$ cat src/rtl/snn_pkg.sv
// Shared types and default constants for the tinysnn LIF neuron.
// Refractory logic is compiled in only when SNN_REFRACTORY_EN is defined.
package snn_pkg;

  typedef enum logic {
    ST_INTEGRATE = 1'b0,
    ST_REFRACT   = 1'b1
  } state_e;

  localparam int unsigned POT_W_DEF        = 10;
  localparam int unsigned LEAK_SHIFT_DEF   = 3;
  localparam int unsigned THRESHOLD_DEF    = 200;
  localparam int unsigned REFRAC_TICKS_DEF = 4;
  localparam logic [23:0] TICK_DIV_DEF     = 24'd10_000_000;

endpackage

$ cat src/rtl/lif_neuron_core_if.sv
// Current-in / spike-out bundle between the chip top and the neuron core.
// Option: SNN_REFRACTORY_EN (refractory is tied 0 when undefined).
interface lif_neuron_core_if;

  logic       ena;
  logic [7:0] current_in;
  logic       spike;
  logic [7:0] potential;
  logic       refractory;
  logic [7:0] spike_count;

  modport master (
    output ena,
    output current_in,
    input  spike,
    input  potential,
    input  refractory,
    input  spike_count
  );

  modport slave (
    input  ena,
    input  current_in,
    output spike,
    output potential,
    output refractory,
    output spike_count
  );

endinterface

$ cat src/rtl/snn_tick_gen.sv
// Integration tick divider: one tick every TICK_DIV enabled clk cycles.
// Holds its count while ena is low.
module snn_tick_gen
  import snn_pkg::*;
#(
  parameter logic [23:0] TICK_DIV = TICK_DIV_DEF
) (
  input  logic clk,
  input  logic rst_n,
  input  logic ena,
  output logic tick
);

  localparam logic [23:0] LAST = TICK_DIV - 24'd1;

  logic [23:0] cnt;

  assign tick = ena && (cnt == LAST);

  always_ff @(posedge clk or negedge rst_n) begin
    if (!rst_n) begin
      cnt <= '0;
    end else if (ena) begin
      if (cnt == LAST) cnt <= '0;
      else             cnt <= cnt + 24'd1;
    end
  end

endmodule

$ cat src/rtl/lif_neuron_core.sv
// Leaky integrate-and-fire neuron: shift leak, saturating integrate, spike.
// Option: SNN_REFRACTORY_EN adds the REFRACT state and refractory output.
module lif_neuron_core
  import snn_pkg::*;
#(
  parameter int unsigned POT_W        = POT_W_DEF,
  parameter int unsigned LEAK_SHIFT   = LEAK_SHIFT_DEF,
  parameter int unsigned THRESHOLD    = THRESHOLD_DEF,
  parameter int unsigned REFRAC_TICKS = REFRAC_TICKS_DEF,
  parameter logic [23:0] TICK_DIV     = TICK_DIV_DEF
) (
  input logic              clk,
  input logic              rst_n,
  lif_neuron_core_if.slave bus
);

  localparam int unsigned VW = POT_W + 1;
  localparam logic [VW-1:0] VMAX = {1'b0, {POT_W{1'b1}}};
  localparam logic [POT_W-1:0] THR = POT_W'(THRESHOLD);

  logic             tick;
  logic [POT_W-1:0] v, v_n;
  logic [POT_W-1:0] leak;
  logic [VW-1:0]    v_sum;
  logic [POT_W-1:0] v_sat;
  logic             fire;
  logic             spike_q, spike_n;
  logic [7:0]       cnt_q, cnt_n;

  snn_tick_gen #(
    .TICK_DIV (TICK_DIV)
  ) u_tick (
    .clk   (clk),
    .rst_n (rst_n),
    .ena   (bus.ena),
    .tick  (tick)
  );

  // Wide sum cannot wrap: v - leak >= 0 and the carry bit catches overflow
  assign leak  = v >> LEAK_SHIFT;
  assign v_sum = {1'b0, v} - {1'b0, leak} + VW'(bus.current_in);
  assign v_sat = (v_sum > VMAX) ? {POT_W{1'b1}} : v_sum[POT_W-1:0];
  assign fire  = (v_sat >= THR);

`ifdef SNN_REFRACTORY_EN
  localparam int unsigned RW =
    (REFRAC_TICKS > 0) ? $clog2(REFRAC_TICKS + 1) : 1;

  state_e        state, state_n;
  logic [RW-1:0] rc, rc_n;

  always_comb begin
    state_n = state;
    rc_n    = rc;
    v_n     = v;
    cnt_n   = cnt_q;
    spike_n = 1'b0;
    if (tick) begin
      unique case (1'b1)
        (state == ST_INTEGRATE): begin
          if (fire) begin
            v_n     = '0;
            spike_n = 1'b1;
            cnt_n   = cnt_q + 8'd1;
            if (REFRAC_TICKS != 0) begin
              rc_n    = RW'(REFRAC_TICKS);
              state_n = ST_REFRACT;
            end
          end else begin
            v_n = v_sat;
          end
        end
        (state == ST_REFRACT): begin
          v_n  = '0;
          rc_n = rc - RW'(1);
          if (rc == RW'(1)) state_n = ST_INTEGRATE;
        end
        default: ;
      endcase
    end
  end

  always_ff @(posedge clk or negedge rst_n) begin
    if (!rst_n) begin
      state <= ST_INTEGRATE;
      rc    <= '0;
    end else begin
      state <= state_n;
      rc    <= rc_n;
    end
  end

  assign bus.refractory = (state == ST_REFRACT);
`else
  logic unused_refrac;

  assign unused_refrac = (REFRAC_TICKS != 0);

  always_comb begin
    v_n     = v;
    cnt_n   = cnt_q;
    spike_n = 1'b0;
    if (tick) begin
      if (fire) begin
        v_n     = '0;
        spike_n = 1'b1;
        cnt_n   = cnt_q + 8'd1;
      end else begin
        v_n = v_sat;
      end
    end
  end

  assign bus.refractory = 1'b0;
`endif

  always_ff @(posedge clk or negedge rst_n) begin
    if (!rst_n) begin
      v       <= '0;
      spike_q <= 1'b0;
      cnt_q   <= '0;
    end else begin
      v       <= v_n;
      spike_q <= spike_n;
      cnt_q   <= cnt_n;
    end
  end

  assign bus.spike       = spike_q;
  assign bus.spike_count = cnt_q;
  assign bus.potential   = v[POT_W-1 -: 8];

endmodule

$ cat src/flat_wrapper.sv
// flat-port wrapper written by rule: the top's interface ports become plain ports
module lif_neuron_core_flat import snn_pkg::*;
#(
  parameter int unsigned POT_W        = POT_W_DEF,
  parameter int unsigned LEAK_SHIFT   = LEAK_SHIFT_DEF,
  parameter int unsigned THRESHOLD    = THRESHOLD_DEF,
  parameter int unsigned REFRAC_TICKS = REFRAC_TICKS_DEF,
  parameter logic [23:0] TICK_DIV     = TICK_DIV_DEF
)
  (clk, rst_n, bus_ena, bus_current_in, bus_spike, bus_potential, bus_refractory, bus_spike_count);
  lif_neuron_core_if bus_i ();
  input logic clk;
  input logic rst_n;
  input wire logic [$bits(bus_i.ena)-1:0] bus_ena;
  input wire logic [$bits(bus_i.current_in)-1:0] bus_current_in;
  output wire logic [$bits(bus_i.spike)-1:0] bus_spike;
  output wire logic [$bits(bus_i.potential)-1:0] bus_potential;
  output wire logic [$bits(bus_i.refractory)-1:0] bus_refractory;
  output wire logic [$bits(bus_i.spike_count)-1:0] bus_spike_count;
  assign bus_i.ena = bus_ena;
  assign bus_i.current_in = bus_current_in;
  assign bus_spike = bus_i.spike;
  assign bus_potential = bus_i.potential;
  assign bus_refractory = bus_i.refractory;
  assign bus_spike_count = bus_i.spike_count;
  lif_neuron_core #(.POT_W(POT_W), .LEAK_SHIFT(LEAK_SHIFT), .THRESHOLD(THRESHOLD), .REFRAC_TICKS(REFRAC_TICKS), .TICK_DIV(TICK_DIV)) u_core (.clk(clk), .rst_n(rst_n), .bus(bus_i));
endmodule
$ cat config.mk
export PLATFORM = asap7
export DESIGN_NAME = lif_neuron_core_flat
export DESIGN_NICKNAME = d
export VERILOG_FILES = /design/src/rtl/snn_pkg.sv /design/src/rtl/lif_neuron_core_if.sv /design/src/rtl/snn_tick_gen.sv /design/src/rtl/lif_neuron_core.sv /design/src/flat_wrapper.sv
export SDC_FILE = /design/constraint.sdc
export NUM_CORES = 1
export LEC_CHECK = 0
export ABC_AREA = 1
export BUFFER_PORTS_ARGS = -buffer_cell BUFx4_ASAP7_75t_R
export CAP_MARGIN = 30
export CORE_ASPECT_RATIO = 0.5
export CORE_MARGIN = 3
export CORE_UTILIZATION = 60
export CORNER = TC
export DETAILED_ROUTE_END_ITERATION = 8
export PLACE_DENSITY_LB_ADDON = 0.15
export RECOVER_POWER = 50
export SLEW_MARGIN = 20
export SYNTH_ARGS = -nofsm -noshare
export SYNTH_HDL_FRONTEND = slang
export SYNTH_SLANG_ARGS = --single-unit
$ cat constraint.sdc
# times in ps, capacitances in fF
create_clock -name clk -period 670 [get_ports clk]
set_clock_uncertainty 5 [all_clocks]
set_input_delay 100.5 -clock clk [delete_from_list [all_inputs] [get_ports clk]]
set_output_delay 100.5 -clock clk [all_outputs]
set_load 1 [all_outputs]
# Yosys cells after proc, flatten, opt, wreduce, memory -nomap -nowiden
# Cells that the tools add are included.
[op_classes]
n_addsub = 4
n_lt_le_gt_ge = 2
eq_ne = 1
n_mux = 5
reduce_logical = 2
[ops]
columns = ["cell", "n"]
rows = [
  ["$add 24x1->24 const B", 1],
  ["$eq 24x24->1 const B", 1],
  ["$mux 24", 1],
  ["$mux 10", 2],
  ["$add 11x8->11", 1],
  ["$gt 11x10->1 const B", 1],
  ["$sub 10x7->11", 1],
  ["$ge 10x8->1 const B", 1],
  ["$add 8x1->8 const B", 1],
  ["$mux 1", 2],
  ["$reduce_and 2->1", 1],
  ["$logic_and 1x1->1", 1],
]
[totals]
register_bits = 43
inputBits = 11
out_inout_bits = 18
word_cells = 18

# Depth between registers and ports, before layout
# Gate-level depths: netlist (run 1).
[logic_depth]
word_depth = 7
ltp_mapped = 15
mapped_depth_nobuf = 15

# Hierarchy
# From an unflattened synthesis (run 1), not the netlist that was laid out.
[hier_totals]
hier_cells = 373
area_unflattened_um2 = 50.184
[modules_own_cells]
columns = ["module", "n_inst", "cells_per_inst", "area_each_um2", "seq_area_each_um2"]
rows = [
  ["snn_tick_gen", 1, 178, 25.180, 9.098],
  ["lif_neuron_core", 1, 195, 25.005, 6.444],
]

# Worst setup path before layout (run 1)
# Ideal clock, no wire load.
[synth_path]
kind = "in2reg"
from = "in bus_current_in[1]"
to = "reg u_core.cnt_q[5] (netlist: u_core.bus.spike_count[5])"
setup_ps = 21.1
t_arrival_ps = 474.1
t_required_ps = 643.9
setup_slack_ps = 169.8
path_stages = 13
path_buffers = 1
path_cell_list = "INVx1 -> FAx1 -> INVx1 -> FAx1 -> NAND2x1 -> AOI21x1 -> AO21x1 -> XOR2x2 -> OAI21x1 -> OAI21x1 -> BUFx12f -> AOI21x1 -> NOR2x2"
[synth_via]
elab_chain_cells = 5
[synth_rtl]
columns = ["element", "line", "text"]
rows = [
  ["from (decl)", "flat_wrapper.sv:15", "input wire logic [$bits(bus_i.current_in)-1:0] bus_current_in;"],
  ["$add 11x8->11 *", "lif_neuron_core.sv:41", "assign v_sum = {1'b0, v} - {1'b0, leak} + VW'(bus.current_in);"],
  ["$gt 11x10->1", "lif_neuron_core.sv:42", "assign v_sat = (v_sum > VMAX) ? {POT_W{1'b1}} : v_sum[POT_W-1:0];"],
  ["$mux 10 *", "lif_neuron_core.sv:42", ""],
  ["$ge 10x8->1 *", "lif_neuron_core.sv:43", "assign fire = (v_sat >= THR);"],
  ["$reduce_and 2->1 (no line) *", "--", ""],
  ["to (signal assigned)", "lif_neuron_core.sv:125", "cnt_q <= cnt_n;"],
  ["to (decl)", "lif_neuron_core.sv:28", "logic [7:0] cnt_q, cnt_n;"],
]
# Mark *: on every way between the ends. The rest lies on a longest branch, timed or not.
# A chain may end at the register's enable or synchronous reset.

# Final worst setup path (run 1)
[layout_path]
from = "reg u_core.v[4]"
to = "reg u_core.v[7]"
[layout_via]
elab_chain_cells = 6
[layout_rtl]
columns = ["element", "line", "text"]
rows = [
  ["from (decl)", "lif_neuron_core.sv:22", "logic [POT_W-1:0] v, v_n;"],
  ["from (signal assigned)", "lif_neuron_core.sv:123", "v <= v_n;"],
  ["$sub 10x7->11 *", "lif_neuron_core.sv:41", ""],
  ["$add 11x8->11 *", "lif_neuron_core.sv:41", ""],
  ["$gt 11x10->1", "lif_neuron_core.sv:42", ""],
  ["$mux 10 *", "lif_neuron_core.sv:42", ""],
  ["$ge 10x8->1", "lif_neuron_core.sv:43", ""],
  ["$mux 10 *", "lif_neuron_core.sv:104", "if (fire) begin"],
]
# Marked as above.

==> flow_summary.toml, run 1 <==
[floorplan]
fp.coreArea_um2 = 74.1
ios = 29
chipHeight_um = 12.3
start_util_pct = 63.6
die_w_um = 18.5
die_area_um2 = 227
num_rows = 22

[worst_setup_path]
cp_cell_sequence = "INVx1 > FAx1 > INVx1 > FAx1 > NAND2x1 > AOI21x1 > AO21x1 > XOR2x2 > OAI21x1 > OAI21x1 > BUFx3 > OAI22x1"
slowest_stage = "FAx1"
crit_fanout = 11
crit_family = "compound AO/OA/AOI/OAI gates"
r2r-end = "u_core.v[7]$_DFFE_PN0P_"
startpoint = "u_core.v[4]$_DFFE_PN0P_"
cp-start-kind = "flop"
timing.rr.start = "u_core.v[4]$_DFFE_PN0P_"
slowest_delay_ps = 87
r2r_slack_ps = 142
setup.worst_path.end_class = "flop"
critical_path_class = "flop to flop"
cp_data_arrival_time_ps = 571
path_buf_inv = 3
cp_data_required_time_ps = 713
reg2reg_depth = 12

[sta]
setup_viol = 0
finalCriticalPeriod_ps = 528
maxSlewViolCount = 0
tightest_slew_ps = 180
tns_ps = 0
max_freq_ghz = 1.90
fin_hold_ws_ps = 59.6
rsz0062_at_grt = "false"
fin_crit_sh_pct = 78.7
slew_headroom_pct = 43.9
report.final.hold_viol_count = 0

[final_layout]
syn2layout_area_growth_pct = 11.0
final_common_cell = "INVx1"
layout_common_cells = "INVx1 (55), NOR2x1 (46), DFFASRHQNx1 (41), TIEHIx1 (41), NAND2x1 (34)"
n_antenna_cell = 0
fin_nets = 440
final_layout_size_suffix_gt1_share_pct = 24.1
utilization_pct = 70.6

[pwr]
powerDensity_mw_per_mm2 = 4240
p_leak_nw = 37.0
ir_worst_vdd_mv = 2.11

[worst_hold_path]
worstHoldPathCells = 1
min-delay-start = "u_core.bus.spike_count[6]$_DFFE_PN0P_"
min_path_type = "flop to flop"
hold_path_end = "u_core.bus.spike_count[6]$_DFFE_PN0P_"

[placed_design]
dp_hpwl_um = 689
io_buffers = 25
globalplace.congestion = 0.528

[global_route]
overflow = 0
grt_max_degree = 42
grtUsageTotal_pct = 4.54
grt_pass1_wl_mm = 1.39
grt_pass1_vias = 2902

[clocking]
holdBufCountCts = 0
clockRootBuffer = "BUFx4"
worstSkewPairLatency_ps = 56
tritoncts = "done"
clockBufferDepth = 2
numCtsBuffers = 5
post_cts_resized = 0
clkSlewWorstSetupHoldPaths_ps = 23
cts_setup_buffers = 0
htree_num_levels = 2
cts_num_sinks = 41

[routing]
vias = 3149
vias_per_cell = 6.74
drtPass1Iterations = 2
drc = 0
wl_um = 834
postRouteAntennaNets = 0
drtIter0Drc = 69
wl_per_cell_um = 1.79

[logic_synthesis]
async_flop_share_pct = 100
yosys_warnings = 1
ys_types = 35
ys_seq_area_share_pct = 33.0
synth.avg_cell_area_um2 = 0.130
syn_inst = 363
ys_seq_elements = 41
syn_area_um2 = 47.1
ys.flop_type = "DFFASRHQNx1"

[status]
status = "finished, final reports clean"

[job]
drv_cap = 0
==> logic make-up (layout without fill, tap and decap cells) <==
family	count (synthesis)	count (layout)	share of synthesized area [%]
adders and majority gates	6	6	2.45
buffers and inverters	77	95	8.76
DFF	41	41	33.0
other	2	44	0.186
AOI/OAI and AO/OA	58	58	14.3
xor gates and xnor gates	28	28	9.59
and+or+nand+nor	151	151	31.7
==> report_power, final <==
part,switching [W],total [W],leakage (nW),internal [W]
registers,0.0000139,0.0000848,6.99,0.0000708
clock network,0.0000217,0.0000415,0.904,0.0000198
logic,0.0000539,0.0000956,29.1,0.0000417
==> how the worst max path moves through the flow <==
stage,to,cells past startpoint
2_1_floorplan,u_core.bus.spike_count[5]$_DFFE_PN0P_,13
4_1_cts,u_core.v[0]$_DFFE_PN0P_,13
5_1_grt,u_core.v[1]$_DFFE_PN0P_,13
3_5_place_dp,u_core.v[0]$_DFFE_PN0P_,13
6_report,u_core.v[7]$_DFFE_PN0P_,12
3_3_place_gp,u_core.bus.spike_count[5]$_DFFE_PN0P_,15
==> sequential cells by signal, indices dropped and copies added (netlist names) <==
register                count
u_core.v                    8
u_core.bus.spike_count      8
u_core.u_tick.cnt          24
u_core.bus.spike            1
==> area by class of cell <==
| cell class | instances | area [µm²] |
|---|---|---|
| clock buffer | 6 | 0.714 |
| inverter | 63 | 2.92 |
| tap | 44 | 1.28 |
| timing repair buffer | 26 | 2.58 |
| sequential | 41 | 15.5 |
| multi-input combinational | 243 | 27.4 |
| fill | 397 | 21.8 |
| tie | 44 | 1.92 |
==> synthesized netlist by cell type (8+ instances only) <==
master | count | share of area [%]
AND2x2 | 14 | 2.6
AND3x1 | 16 | 3.0
AO21x1 | 8 | 1.5
AOI21x1 | 19 | 4.7
BUFx2 | 13 | 2.0
DFFASRHQNx1 | 41 | 33
INVx1 | 55 | 5.1
NAND2x1 | 34 | 6.3
NOR2x1 | 46 | 8.5
OAI21x1 | 14 | 3.5
OAI22x1 | 8 | 2.5
XOR2x2 | 21 | 7.1
==> per-layer routing <==
metal	routed length, µm	GRT usage, %	vias up
M3	417	9.29	159
M7	0	0	-
M5	8	0.483	0
M4	69	1.23	26
M6	0	0	0
M2	338	10.8	1756
M1	-	-	1208
==> through the flow <==
stage	worst slack (ps)	power [W]	cells	instance area (µm²)
CTS	139	0.000223	467	52.4
floorplan	170	0.000172	405	48.9
detailed placement	115	0.000182	461	51.7
global route	116	0.000231	467	52.3
finish	142	0.000222	467	52.3
global placement	123	0.000180	461	51.7
Note: power is estimated with default switching activity, not from simulation.
==> run 2, diff against run 1 <==
--- a/config.mk
+++ b/config.mk
@@ -10,7 +10,7 @@
 export CAP_MARGIN = 30
 export CORE_ASPECT_RATIO = 0.5
 export CORE_MARGIN = 3
-export CORE_UTILIZATION = 60
+export CORE_UTILIZATION = 55
 export CORNER = TC
 export DETAILED_ROUTE_END_ITERATION = 8
 export PLACE_DENSITY_LB_ADDON = 0.15
==> constraint.sdc (replaced) <==
# times in ps, capacitances in fF
create_clock -name clk -period 480 [get_ports clk]
set_clock_uncertainty 5 [all_clocks]
set_input_delay 72 -clock clk [delete_from_list [all_inputs] [get_ports clk]]
set_output_delay 72 -clock clk [all_outputs]
set_load 1 [all_outputs]
==> flow_summary.toml, run 2 (synthesis results as in run 1) <==
[worst_hold_path]
min_path_type = "primary input to asynchronous set/reset pin"

[placed_design]
dp_hpwl_um = 701
io_buffers = 25
globalplace.congestion = 0.529

[routing]
drtIter0Drc = 29
vias = 3140
drtPass1Iterations = 2
vias_per_cell = 6.57
postRouteAntennaNets = 0
wl_per_cell_um = 1.80
drc = 0
wl_um = 862

[floorplan]
ios = 29
fp.coreArea_um2 = 80.8
start_util_pct = 58.3
die_w_um = 19.1
num_rows = 23
chipHeight_um = 12.5
die_area_um2 = 239

[worst_setup_path]
cp_common_cell = "OAI21x1"
r2r_slack_ps = 19
setup.worst_path.end_class = "flop"
cp_cell_sequence = "INVx1 > FAx1 > XNOR2x2 > OR2x2 > OAI21x1 > XNOR2x2 > OAI21x1 > OAI21x1 > BUFx6f > BUFx3 > OAI22x1"
crit_fanout = 11
critical_path_class = "flop to flop"
slowest_delay_ps = 76
crit_family = "XOR/XNOR gates"
timing.rr.start = "u_core.v[7]$_DFFE_PN0P_"
cp_data_arrival_time_ps = 495
reg2reg_depth = 11
cp_data_required_time_ps = 515
path_buf_inv = 3
cp-start-kind = "flop"
r2r-end = "u_core.v[2]$_DFFE_PN0P_"
slowest_stage = "DFFASRHQNx1"

[final_layout]
fillers = 421
final_common_cell = "INVx1"
largest_register_ffs = 24
n_antenna_cell = 0
final_layout_size_suffix_gt1_share_pct = 25.9
layout_common_cells = "INVx1 (54), NOR2x1 (46), DFFASRHQNx1 (41), TIEHIx1 (41), NAND2x1 (34)"
syn2layout_area_growth_pct = 13.2
fin_nets = 447
top_register = "u_core.u_tick.cnt"

[clocking]
htree_num_levels = 2
clkSlewWorstSetupHoldPaths_ps = 25
tritoncts = "done"
cts_num_sinks = 41
clockBufferDepth = 2
worstSkewPairLatency_ps = 58
post_cts_resized = 0
numCtsBuffers = 5
clockRootBuffer = "BUFx4"

[sta]
report.final.hold_viol_count = 0
max_freq_ghz = 2.17
finalCriticalPeriod_ps = 461
fin_crit_sh_pct = 96.0
tightest_slew_ps = 192
slew_headroom_pct = 40.1
maxSlewViolCount = 0
setup_viol = 0
tns_ps = 0
rsz0062_at_grt = "false"

[status]
status = "finished, final reports clean"

[global_route]
grt_pass1_wl_mm = 1.40
grt_max_degree = 42
grt_pass1_vias = 2956
overflow = 0
grtUsageTotal_pct = 4.34

[pwr]
powerDensity_mw_per_mm2 = 6160
power_w = 0.000328
ir_worst_vdd_mv = 2.86
p_leak_nw = 38.3

[job]
drv_cap = 0
-- run 2: worst max-delay path by stage --
stage                                 start                                     to  slack [ps]  cells past startpoint
floorplan           u_core.v[4]$_DFFE_PN0P_  u_core.bus.spike_count[5]$_DFFE_PN0P_          -2                     13
global placement          bus_current_in[3]                u_core.v[1]$_DFFE_PN0P_         -14                     15
detailed placement        bus_current_in[3]                u_core.v[2]$_DFFE_PN0P_         -17                     14
CTS                 u_core.v[5]$_DFFE_PN0P_                u_core.v[2]$_DFFE_PN0P_          19                     15
global route        u_core.v[5]$_DFFE_PN0P_                u_core.v[5]$_DFFE_PN0P_           2                     15
finish              u_core.v[7]$_DFFE_PN0P_                u_core.v[2]$_DFFE_PN0P_          19                     11
-- run 2: worst reg2reg max path, stage delays in order (launching register included) --
cell and delay [ps]:
DFFASRHQNx1 76, INVx1 34, FAx1 72, XNOR2x2 53, OR2x2 28, OAI21x1 26
XNOR2x2 45, OAI21x1 15, OAI21x1 12, BUFx6f 25, BUFx3 34, OAI22x1 18
-- run 2: through the flow --
stage                     hold slack [ps]  std cells  area, µm²  worst slack [ps]  utilization, %
after floorplan                      45.8        405       49.0             -1.93               -
after global placement               57.8        468       52.2             -14.1            64.6
after detailed placement             57.2        468       52.2             -17.3            64.6
after CTS                            24.9        477       53.3              18.9            66.0
after global routing                 40.4        478       53.3              1.99            66.0
final                                32.3        478       53.3              19.4            66.0
-- run 2: routing by layer --
metal	vias to the layer above	GRT usage, %	share of wire [%]	wire, µm
M1	1224	-	-	-
M2	1734	10.2	41	355
M3	151	8.58	49	425
M4	31	1.36	7.5	65
M5	0	0.792	1.7	15
M6	0	0	0	0
M7	-	0	0	0
-- run 2: where the power goes --
group	internal, W	total (W)	switching (W)
Clock	0.0000373	0.0000724	0.0000351
Sequential	0.0000988	0.000118	0.0000190
Combinational	0.0000616	0.000138	0.0000765
-- run 2: repair_timing --
action	4_1_cts	5_1_grt
pin swaps	1	0
setup buffers	1	1
hold buffers	0	0
endpoints found under the setup margin	4	4
-- run 2: cell type report --
type | count | area (µm²) | area share, %
tie cells | 44 | 1.92 | 3.61
flip-flops and latches | 41 | 15.5 | 29.1
repair buffers | 33 | 3.25 | 6.09
well taps | 46 | 1.34 | 2.51
clock buffers | 7 | 0.919 | 1.72
inverters | 63 | 2.93 | 5.49
multi-input cells | 243 | 27.4 | 51.3
clock inverters | 1 | 0.0875 | 0.164
